**src/rtl/countdown_timer_pkg.sv**
```systemverilog
// Shared constants and the per-cycle operation encoding for the MM:SS countdown timer.
package countdown_timer_pkg;

  localparam int DIGIT_W = 4;
  localparam logic [DIGIT_W-1:0] BCD_MAX      = 4'd9;
  localparam logic [DIGIT_W-1:0] SEC_TENS_MAX = 4'd5;

  // One operation wins per cycle; reset is handled separately inside each digit.
  typedef enum logic [1:0] {
    OP_HOLD  = 2'd0,
    OP_CLR   = 2'd1,
    OP_LOAD  = 2'd2,
    OP_COUNT = 2'd3
  } op_e;

  function automatic op_e sel_op(input logic clr, input logic load, input logic count);
    if (clr)        return OP_CLR;
    else if (load)  return OP_LOAD;
    else if (count) return OP_COUNT;
    else            return OP_HOLD;
  endfunction

endpackage

```
**src/rtl/countdown_timer_bcd_down_digit.sv**
```systemverilog
// One BCD digit of the time register: clear, parallel load, or decrement with wrap to RELOAD.
module bcd_down_digit
  import countdown_timer_pkg::*;
#(
  parameter int                W      = 4,
  parameter logic [W-1:0]      RELOAD = 4'd9
) (
  input  logic         clk,
  input  logic         rst,
  input  logic         clr,
  input  logic         load,
  input  logic [W-1:0] load_val,
  input  logic         dec,
  output logic [W-1:0] q,
  output logic         borrow_out
);

  logic [W-1:0] r_q;
  logic         w_is_zero;

  assign w_is_zero  = (r_q == '0);
  assign borrow_out = dec & w_is_zero;
  assign q          = r_q;

  always_ff @(posedge clk) begin
    if (rst || clr) begin
      r_q <= '0;
    end else if (load) begin
      r_q <= load_val;
    end else if (dec) begin
      r_q <= w_is_zero ? RELOAD : (r_q - W'(1));
    end
  end

endmodule

```
**src/rtl/countdown_timer.sv**
```systemverilog
// Keypad-loaded MM:SS BCD countdown register, decremented once per 1 Hz tick edge.
module countdown_timer
  import countdown_timer_pkg::*;
#(
  parameter int                    DIGIT_W      = countdown_timer_pkg::DIGIT_W,
  parameter logic [DIGIT_W-1:0]    SEC_TENS_MAX = countdown_timer_pkg::SEC_TENS_MAX
) (
  input  logic               clk,
  input  logic               rst,
  input  logic [DIGIT_W-1:0] D,
  input  logic               loadn,
  input  logic               pgt_1Hz,
  input  logic               clr,
  input  logic               enable,
  output logic [DIGIT_W-1:0] sec_ones,
  output logic [DIGIT_W-1:0] sec_tens,
  output logic [DIGIT_W-1:0] min_ones,
  output logic [DIGIT_W-1:0] min_tens,
  output logic               zero,
  output logic               done
);

  localparam logic [DIGIT_W-1:0] W_NINE = DIGIT_W'(9);

  logic r_loadn_q;
  logic r_tick_q;
  logic r_done;

  logic w_key_ev;
  logic w_tick_ev;
  logic w_load;
  logic w_count;
  logic w_at_one;
  op_e  w_op;
  logic w_clr_op;
  logic w_load_op;
  logic w_count_op;
  logic w_b0;
  logic w_b1;
  logic w_b2;
  logic w_b3;

  assign w_key_ev  = r_loadn_q & ~loadn;
  assign w_tick_ev = ~r_tick_q & pgt_1Hz;

  // Enable splits the two modes, so load and count can never both fire.
  assign w_load  = ~enable & w_key_ev & (D <= W_NINE);
  assign w_count = enable & w_tick_ev & ~zero;

  assign w_op       = sel_op(clr, w_load, w_count);
  assign w_clr_op   = (w_op == OP_CLR);
  assign w_load_op  = (w_op == OP_LOAD);
  assign w_count_op = (w_op == OP_COUNT);

  assign zero     = (sec_ones == '0) && (sec_tens == '0) && (min_ones == '0) && (min_tens == '0);
  assign w_at_one = (sec_ones == DIGIT_W'(1)) && (sec_tens == '0) && (min_ones == '0) && (min_tens == '0);
  assign done     = r_done;

  always_ff @(posedge clk) begin
    if (rst) begin
      r_loadn_q <= 1'b1;
      r_tick_q  <= 1'b0;
      r_done    <= 1'b0;
    end else begin
      r_loadn_q <= loadn;
      r_tick_q  <= pgt_1Hz;
      // Only the decrement out of 00:01 lands on 00:00.
      r_done    <= w_count_op & w_at_one;
    end
  end

  bcd_down_digit #(.W(DIGIT_W), .RELOAD(W_NINE)) u_sec_ones (
    .clk(clk), .rst(rst), .clr(w_clr_op), .load(w_load_op), .load_val(D),
    .dec(w_count_op), .q(sec_ones), .borrow_out(w_b0)
  );

  bcd_down_digit #(.W(DIGIT_W), .RELOAD(SEC_TENS_MAX)) u_sec_tens (
    .clk(clk), .rst(rst), .clr(w_clr_op), .load(w_load_op), .load_val(sec_ones),
    .dec(w_b0), .q(sec_tens), .borrow_out(w_b1)
  );

  bcd_down_digit #(.W(DIGIT_W), .RELOAD(W_NINE)) u_min_ones (
    .clk(clk), .rst(rst), .clr(w_clr_op), .load(w_load_op), .load_val(sec_tens),
    .dec(w_b1), .q(min_ones), .borrow_out(w_b2)
  );

  bcd_down_digit #(.W(DIGIT_W), .RELOAD(W_NINE)) u_min_tens (
    .clk(clk), .rst(rst), .clr(w_clr_op), .load(w_load_op), .load_val(min_ones),
    .dec(w_b2), .q(min_tens), .borrow_out(w_b3)
  );

endmodule

```
**config.mk**
```make
export PLATFORM = asap7
export DESIGN_NAME = countdown_timer
export DESIGN_NICKNAME = d
export VERILOG_FILES = /design/src/rtl/countdown_timer_pkg.sv /design/src/rtl/countdown_timer_bcd_down_digit.sv /design/src/rtl/countdown_timer.sv
export SDC_FILE = /design/constraint.sdc
export NUM_CORES = 1
export LEC_CHECK = 0
export BUFFER_PORTS_ARGS = -buffer_cell BUFx2_ASAP7_75t_R
export CORE_UTILIZATION = 55
export CORNER = BC
export CTS_CLUSTER_DIAMETER = 8
export DETAILED_ROUTE_END_ITERATION = 12
export PLACE_DENSITY = 0.91
export SLEW_MARGIN = 20
export SYNTH_ARGS = -nofsm -noshare
export SYNTH_HDL_FRONTEND = slang
export SYNTH_SLANG_ARGS = --single-unit
```
**constraint.sdc**
```tcl
# times in ps, capacitances in fF
create_clock -name clk -period 290 [get_ports clk]
set_clock_uncertainty 10 [all_clocks]
set_input_delay 43.5 -clock clk [delete_from_list [all_inputs] [get_ports clk]]
set_output_delay 43.5 -clock clk [all_outputs]
set_load 2 [all_outputs]
```
==> results of run 1 <==
-- cells in the mapped netlist --
library cell  count
AO32x1            5
XNOR2x2           1
OR4x1             4
AND5x1            2
OR2x4             1
AND3x1            7
OA21x2            6
AO221x1           2
OR5x1             3
BUFx4f            1
BUFx2             6
AND4x2            5
NAND2x1           9
BUFx3             1
OR4x2             1
AND2x2            5
OA211x2           7
OR3x1             9
NOR3x1            1
DFFHQNx1         19
NAND3x1           3
OR2x2             6
AND4x1            4
OA31x2            1
INVx1            20
AOI211x1          2
AO21x1           10
AOI21x1           4
OA22x2            1
BUFx6f            2
NOR2x1           10
OAI21x1           5
-- cell type report --
class	instances	area share [%]
multi-input cells	114	54.1
flip-flops and latches	19	25.0
repair buffers	30	10.1
well taps	42	5.53
inverters	20	3.95
clock buffers	4	1.32
-- layout by cell type (no fill, tap or decap), drive strengths merged --
| cell | instances |
|---|---|
| BUF | 34 |
| INV | 20 |
| DFFHQN | 19 |
| NOR2 | 10 |
| AO21 | 10 |
| NAND2 | 9 |
| OR3 | 9 |
| AND4 | 9 |
| OA211 | 7 |
| AND3 | 7 |
| OR2 | 7 |
| OA21 | 6 |
| OAI21 | 5 |
| AND2 | 5 |
| AO32 | 5 |
| OR4 | 5 |
| AOI21 | 4 |
| NAND3 | 3 |
| OR5 | 3 |
| AOI211 | 2 |
| AND5 | 2 |
| AO221 | 2 |
| OA22 | 1 |
| OA31 | 1 |
| NOR3 | 1 |
| XNOR2 | 1 |
-- layer usage --
metal / up-vias / part of all wire, % / GRT usage (%) / routed length [um]
M2: 853 / 33 / 17.7 / 132
M6: 0 / 0 / 0 / 0
M4: 23 / 12 / 2.89 / 47
M5: 0 / 4.5 / 2.64 / 18
M7: - / 0 / 0 / 0
M1: 637 / - / - / -
M3: 132 / 50 / 17.2 / 201
-- registers in the layout, summed over array words and instances, names as in the netlist --
name	cells
u_min_ones.q	4
r_tick_q	1
r_loadn_q	1
u_min_tens.q	4
u_sec_tens.q	4
u_sec_ones.q	4
done	1
-- worst max-delay path by stage --
stage / startpoint / slack, ps / endpoint
global route: u_sec_ones.q[1] / 54 / u_min_ones.q[1]
global placement: clr / 62 / u_min_ones.q[0]
floorplan: u_sec_ones.q[2] / 71 / u_min_ones.q[1]
finish: u_sec_ones.q[1] / 61 / u_min_ones.q[1]
detailed placement: u_sec_ones.q[1] / 58 / u_min_ones.q[1]
CTS: u_sec_ones.q[1] / 62 / u_min_ones.q[1]
-- cells by family after synthesis --
family / count (synthesis) / share of synthesized area [%]
AO/OA/AOI/OAI: 43 / 25.6
XOR/XNOR: 1 / 0.830
buffers and inverters: 30 / 9.35
flip-flops: 19 / 28.7
AND/OR/NAND/NOR: 70 / 35.6
-- critical path: cells and delay by family (launching register included) --
family | cells | cell delay [ps]
flops | 1 | 56
compound gates | 2 | 59
simple gates | 3 | 103
-- per-stage QoR --
step | instances | hold WS [ps]
4_1_cts | 229 | 12.6
5_1_grt | 229 | 11.7
2_1_floorplan | 163 | 36.4
3_5_place_dp | 225 | 45.5
6_report | 229 | 12.6
3_3_place_gp | 225 | 45.0
-- where the power goes --
| part | internal, mW | switching, mW |
|---|---|---|
| Sequential | 0.0998 | 0.00175 |
| Clock | 0.0185 | 0.0311 |
| Combinational | 0.0173 | 0.0215 |
| Total | 0.136 | 0.0544 |
==> flow_summary.json, run 1 <==
{
  "syn_inst": 163,
  "portBuffers": 27,
  "period_minus_slack_ps": 229,
  "irDropWorstVdd_mv": 5.66,
  "postLayoutCellArea_um2": 22.1,
  "status": "finished, final reports clean",
  "post_cts_resized": 0,
  "hold_viol": 0,
  "grt_pass1_wl_um": 659,
  "clk_pin_slew_ps": 24,
  "yosysWarnings": 1,
  "area_delta_synth_final_pct": 14.6,
  "vias": 1645,
  "start_kind": "flop",
  "grt_pass1_vias": 1529,
  "fmax_mhz": 4360,
  "hp-start": "pgt_1Hz",
  "hold_class": "in -> reg",
  "grt_max_degree": 24,
  "synth_area_leader_cell": "DFFHQNx1",
  "gp_congestion": 0.501,
  "power.density_nw_per_um2": 8580,
  "seq_area_frac_synth_pct": 28.7,
  "syn-num-nets": 173,
  "fillers": 177,
  "fin_util_pct": 66.4,
  "reg2regPathDepth": 5,
  "die-area_um2": 62.9,
  "ys_types": 32,
  "worst_path_max_delay_cell": "DFFHQNx1",
  "rsz0062_at_grt": "false",
  "first_pass_iters": 4,
  "min_to": "r_tick_q",
  "grt_overflow": 0,
  "avgSynthCellArea_um2": 0.119,
  "clockBufferDepth": 2,
  "cp-end-kind": "flop",
  "grt.total_usage_pct": 8.31,
  "min_path_cells": 2,
  "synth_area_leaders": "DFFHQNx1, AO21x1, INVx1",
  "cp.arrival_ps": 254,
  "fp-row-count": 21,
  "hpwl_um": 305,
  "die_w_um": 7.93,
  "relSlewSlack_pct": 71.6,
  "max_slew.worst_pin.slew_ps": 91.0,
  "diodes": 0,
  "ys_ff_latch": 19,
  "rr_endpoint": "u_min_ones.q[1]",
  "synth_top_area_share_pct": 28.7,
  "clock_sinks": 19,
  "cap_violations": 0,
  "drc_errors": 0,
  "required_ps": 315,
  "num-nets-final": 198,
  "cts_setup_buffers": 0,
  "power.total_uw": 190,
  "die_h_um": 7.93,
  "cts_made_buffers": 3,
  "multi_input_area_um2": 12.0,
  "drive_above_1_share_pct": 36.4,
  "wl_um": 399,
  "worstSetupPathType": "reg -> reg",
  "setup_viol_count_final": 0,
  "postCtsHoldBufs": 0,
  "coreArea_um2": 33.4,
  "postRouteAntennaNets": 0,
  "post_dp_cell_area_um2": 21.9,
  "cts-root-buf": "BUFx2",
  "register_area_um2": 5.54,
  "drt_iter0_drc": 54,
  "via_per_inst": 7.18,
  "fin_tns_setup_ps": 0,
  "htreeDepth": 1,
  "cts_tree": "built",
  "slew_violations": 0,
  "critPathMaxFanout": 7,
  "min_period_over_period_pct": 79.1,
  "worst_slack_ps": 60.5,
  "reg2reg_slack_ps": 61,
  "routedWlPerCell_um": 1.74,
  "cp_slowest_stage_delay_ps": 56,
  "start_util_pct": 57.9,
  "timing.rr.start": "u_sec_ones.q[1]",
  "p_leak_nw": 14.7,
  "crit_chain": "AND4x2, AND4x1, AOI211x1, AND2x2, AO32x1",
  "dp_slack_ps": 57.5,
  "pin_count": 28,
  "netlist_area_um2": 19.3,
  "clk_latency_ps": 34
}
(Power assumes the default switching activity.)
==> inputs of run 2 (changes only) <==
- clock period: 290 -> 235 ps (I/O delays scaled with it)
==> flow_summary.json, run 2 (synthesis gave the netlist of run 1 again) <==
{
  "htreeDepth": 1,
  "clk_latency_ps": 35,
  "fillers": 168,
  "pin_count": 28,
  "start_util_pct": 57.9,
  "required_ps": 262,
  "p_leak_nw": 16.9,
  "routedWlPerCell_um": 1.76,
  "cp.arrival_ps": 244,
  "status": "finished, final reports clean",
  "die-area_um2": 62.9,
  "postCtsHoldBufs": 0,
  "worst_path_max_delay_cell": "DFFHQNx1",
  "rsz0062_at_grt": "false",
  "slew_violations": 0,
  "multi_input_area_um2": 12.0,
  "crit_chain": "AND4x2, AND4x1, AOI211x1, AND2x2, AO32x1",
  "final_common_cell": "BUFx2",
  "portBuffers": 27,
  "worstSetupPathType": "reg -> reg",
  "min_period_over_period_pct": 92.2,
  "fin_tns_setup_ps": 0,
  "cp_slowest_stage_delay_ps": 47,
  "grt_pass1_wl_um": 702,
  "postRouteAntennaNets": 0,
  "final_cell_mix": "BUFx2, INVx1, DFFHQNx1",
  "cap_violations": 0,
  "grt.total_usage_pct": 8.81,
  "first_pass_iters": 4,
  "reg2reg_slack_ps": 18,
  "cts_setup_buffers": 0,
  "grt_overflow": 0,
  "relSlewSlack_pct": 72.1,
  "setup_viol_count_final": 0,
  "gp_congestion": 0.493,
  "coreArea_um2": 33.4,
  "grt_pass1_vias": 1615,
  "register_area_um2": 5.54,
  "grt_max_degree": 21,
  "cts_made_buffers": 3,
  "power.density_nw_per_um2": 11300,
  "max_slew.worst_pin.slew_ps": 89.4,
  "vias": 1730,
  "irDropWorstVdd_mv": 5.84,
  "die_w_um": 7.93,
  "fin_hold_ws_ps": 2.75,
  "critPathMaxFanout": 7,
  "num-nets-final": 211,
  "hold_class": "in -> reg",
  "clockBufferDepth": 2,
  "cts_tree": "built",
  "fp-row-count": 21,
  "die_h_um": 7.93,
  "cts-root-buf": "BUFx2",
  "via_per_inst": 7.15,
  "wl_um": 426,
  "period_minus_slack_ps": 217,
  "start_kind": "flop",
  "post_cts_resized": 0,
  "area_delta_synth_final_pct": 21.3,
  "cp-end-kind": "flop",
  "clk_pin_slew_ps": 28,
  "clock_sinks": 19,
  "fmax_mhz": 4610,
  "drive_above_1_share_pct": 40.5,
  "drt_iter0_drc": 23,
  "hpwl_um": 330,
  "diodes": 0,
  "drc_errors": 0,
  "hold_viol": 0
}
==> run 2: changes by cell type in the layout (fill, tap and decap cells not counted) <==
cell | previous run | this run
BUFx12 | 0 | 1
BUFx3 | 3 | 16
BUFx2 | 31 | 30
==> run 2: worst paths after layout <==
path                                       from               to  cells past startpoint
worst max-delay path            u_sec_tens.q[1]  u_min_ones.q[1]                      5
worst min-delay path                    pgt_1Hz         r_tick_q                      2
worst max register to register  u_sec_tens.q[1]  u_min_ones.q[1]                      5
worst min register to register  u_min_ones.q[2]  u_min_tens.q[2]                      2
==> run 2: routing by layer <==
| metal | vias to the layer above | global-route usage (%) | wire length (um) |
|---|---|---|---|
| M1 | 663 | - | - |
| M3 | 151 | 18.2 | 215 |
| M7 | - | 0 | 0 |
| M2 | 896 | 19.5 | 142 |
| M5 | 0 | 2.71 | 16 |
| M6 | 0 | 0 | 0 |
| M4 | 20 | 2.27 | 52 |
==> run 2: layout make-up <==
cell class | count | area share (%)
clock buffers | 4 | 1.93
inverters | 20 | 3.73
multi-input cells | 114 | 51.1
flip-flops and latches | 19 | 23.6
well taps | 42 | 5.22
repair buffers | 43 | 14.4
==> run 2: through the flow <==
stage / area (um^2) / instances / setup slack (ps) / util [%] / total power [mW]
finish: 23.4 / 242 / 18.3 / 70.2 / 0.264
global route: 23.4 / 242 / 12.7 / 70.2 / 0.268
CTS: 23.4 / 242 / 21.6 / 70.2 / 0.263
detailed placement: 23.0 / 238 / 11.0 / 68.9 / 0.180
global placement: 23.0 / 238 / 14.7 / 68.9 / 0.179
floorplan: 19.3 / 163 / 16.4 / - / 0.170
==> run 2: worst max-delay path: cells and delay by family (launching register included) <==
| kind | cells | cell delay (ps) |
|---|---|---|
| compound gates | 2 | 60 |
| flops | 1 | 47 |
| simple gates | 3 | 99 |
==> run 2: report_power, final <==
group / internal, mW / switching (mW)
Combinational: 0.0229 / 0.0283
Clock: 0.0462 / 0.0427
Sequential: 0.123 / 0.000978
Total: 0.192 / 0.0719
==> inputs of run 3 (changes only) <==
==> constraint.sdc (replaced) <==
# times in ps, capacitances in fF
create_clock -name clk -period 235 [get_ports clk]
set_clock_uncertainty 10 [all_clocks]
set_input_delay 47 -clock clk [delete_from_list [all_inputs] [get_ports clk]]
set_output_delay 47 -clock clk [all_outputs]
set_load 2 [all_outputs]
==> flow_summary.json, run 3 (synthesis gave the netlist of run 1 again) <==
{
  "status": "finished, final reports clean",
  "drt_iter0_drc": 39,
  "postCtsHoldBufs": 0,
  "grt_overflow": 0,
  "fillers": 179,
  "clockBufferDepth": 2,
  "wl_m4_um": 45,
  "worstSetupPathType": "reg -> reg",
  "timing.rr.start": "u_sec_tens.q[1]",
  "slew_violations": 0,
  "rsz0062_at_grt": "false",
  "hp-start": "pgt_1Hz",
  "min_period_over_period_pct": 92.5,
  "dp_slack_ps": 6.08,
  "start_util_pct": 57.9,
  "clock_sinks": 19,
  "period_minus_slack_ps": 217,
  "reg2reg_slack_ps": 18,
  "cts_made_buffers": 3,
  "cp_slowest_stage_delay_ps": 47,
  "cts_tree": "built",
  "cts-root-buf": "BUFx2",
  "postLayoutCellArea_um2": 23.5,
  "clk_pin_slew_ps": 26,
  "cp_num_buf_inv": 1,
  "drive_above_1_share_pct": 40.5,
  "worst_slack_ps": 17.7,
  "die_w_um": 7.93,
  "pin_count": 28,
  "rr_endpoint": "u_min_ones.q[2]",
  "worst_path_max_delay_cell": "DFFHQNx1",
  "max_slew.worst_pin.slew_ps": 89.8,
  "setup_viol_count_final": 0,
  "final_common_cell": "BUFx2",
  "via_per_inst": 6.93,
  "p_leak_nw": 17.0,
  "fp-row-count": 21,
  "die_h_um": 7.93,
  "cpLargestDelayFamily": "simple AND/OR/NAND/NOR gates",
  "coreArea_um2": 33.4,
  "routedWlPerCell_um": 1.66,
  "grt_max_degree": 24,
  "grt_pass1_wl_um": 691,
  "vias": 1676,
  "gp_congestion": 0.500,
  "drc_errors": 0,
  "min_path_cells": 2,
  "critPathMaxFanout": 7,
  "cap_violations": 0,
  "cp-end-kind": "flop",
  "htreeDepth": 1,
  "fin_util_pct": 70.4,
  "relSlewSlack_pct": 71.9,
  "routedLengthm2_um": 141,
  "grt_pass1_vias": 1600,
  "cts_setup_buffers": 0,
  "grt.total_usage_pct": 8.61,
  "area_delta_synth_final_pct": 21.6,
  "portBuffers": 27,
  "postRouteAntennaNets": 0,
  "post_cts_resized": 0,
  "hold_viol": 0,
  "start_kind": "flop",
  "hpwl_um": 327,
  "post_dp_cell_area_um2": 23.1,
  "crit_chain": "AND4x2, AND4x1, AOI211x1, BUFx3, NAND2x1, AO32x1",
  "die-area_um2": 62.9,
  "required_ps": 251,
  "diodes": 0,
  "cp.arrival_ps": 233,
  "irDropWorstVdd_mv": 6.23,
  "reg2regPathDepth": 6,
  "final_cell_mix": "BUFx2, INVx1, DFFHQNx1",
  "m3_length_um": 200,
  "power.density_nw_per_um2": 11200,
  "fin_hold_ws_ps": 15.8,
  "fmax_mhz": 4600,
  "clk_latency_ps": 34,
  "fin_tns_setup_ps": 0,
  "min_to": "r_tick_q",
  "wl_um": 401,
  "first_pass_iters": 4,
  "hold_class": "in -> reg",
  "num-nets-final": 211
}
-- run 3: worst max-delay path by stage --
stage	startpoint	endpoint	slack, ps	cells past startpoint
floorplan	u_sec_ones.q[2]	u_min_ones.q[1]	16	6
global placement	D[3]	u_min_ones.q[0]	13	7
detailed placement	D[3]	u_min_ones.q[0]	6	7
CTS	u_sec_tens.q[1]	u_min_ones.q[2]	21	6
global route	u_sec_tens.q[1]	u_min_ones.q[2]	12	6
finish	u_sec_tens.q[1]	u_min_ones.q[2]	18	6
-- run 3: area by class of cell --
class | instances | area (um^2) | area share [%]
Multi-Input combinational cell | 114 | 12.0 | 51.0
Timing Repair Buffer | 43 | 3.43 | 14.6
Inverter | 20 | 0.875 | 3.72
Sequential cell | 19 | 5.54 | 23.6
Clock buffer | 4 | 0.452 | 1.92
Tap cell | 42 | 1.22 | 5.21
-- run 3: power breakdown --
| part | total (mW) | switching, mW | internal, mW | leakage (nW) |
|---|---|---|---|---|
| combinational | 0.0521 | 0.0281 | 0.0239 | 13.5 |
| clock | 0.0859 | 0.0399 | 0.0461 | 0.359 |
| sequential | 0.124 | 0.000918 | 0.123 | 3.10 |
| total | 0.262 | 0.0689 | 0.193 | 17.0 |
-- run 3: worst register-to-register path, stage delays in order (launching register included) --
cell and delay [ps]:
DFFHQNx1 47, AND4x2 34, AND4x1 42, AOI211x1 26, BUFx3 23, NAND2x1 8, AO32x1 19
-- run 3: stage by stage --
stage,total power [mW],cells
2_1_floorplan,0.170,163
3_3_place_gp,0.180,238
3_5_place_dp,0.181,238
4_1_cts,0.263,242
5_1_grt,0.269,242
6_report,0.262,242
-- run 3: per-layer routing --
layer  global-route usage [%]  part of all wire (%)  vias to the layer above
M7                          0                     0                        -
M6                          0                     0                        0
M5                       2.14                   3.5                        0
M4                       2.27                    11                       20
M3                       17.9                    50                      122
M2                       19.4                    35                      871
M1                          -                     -                      663
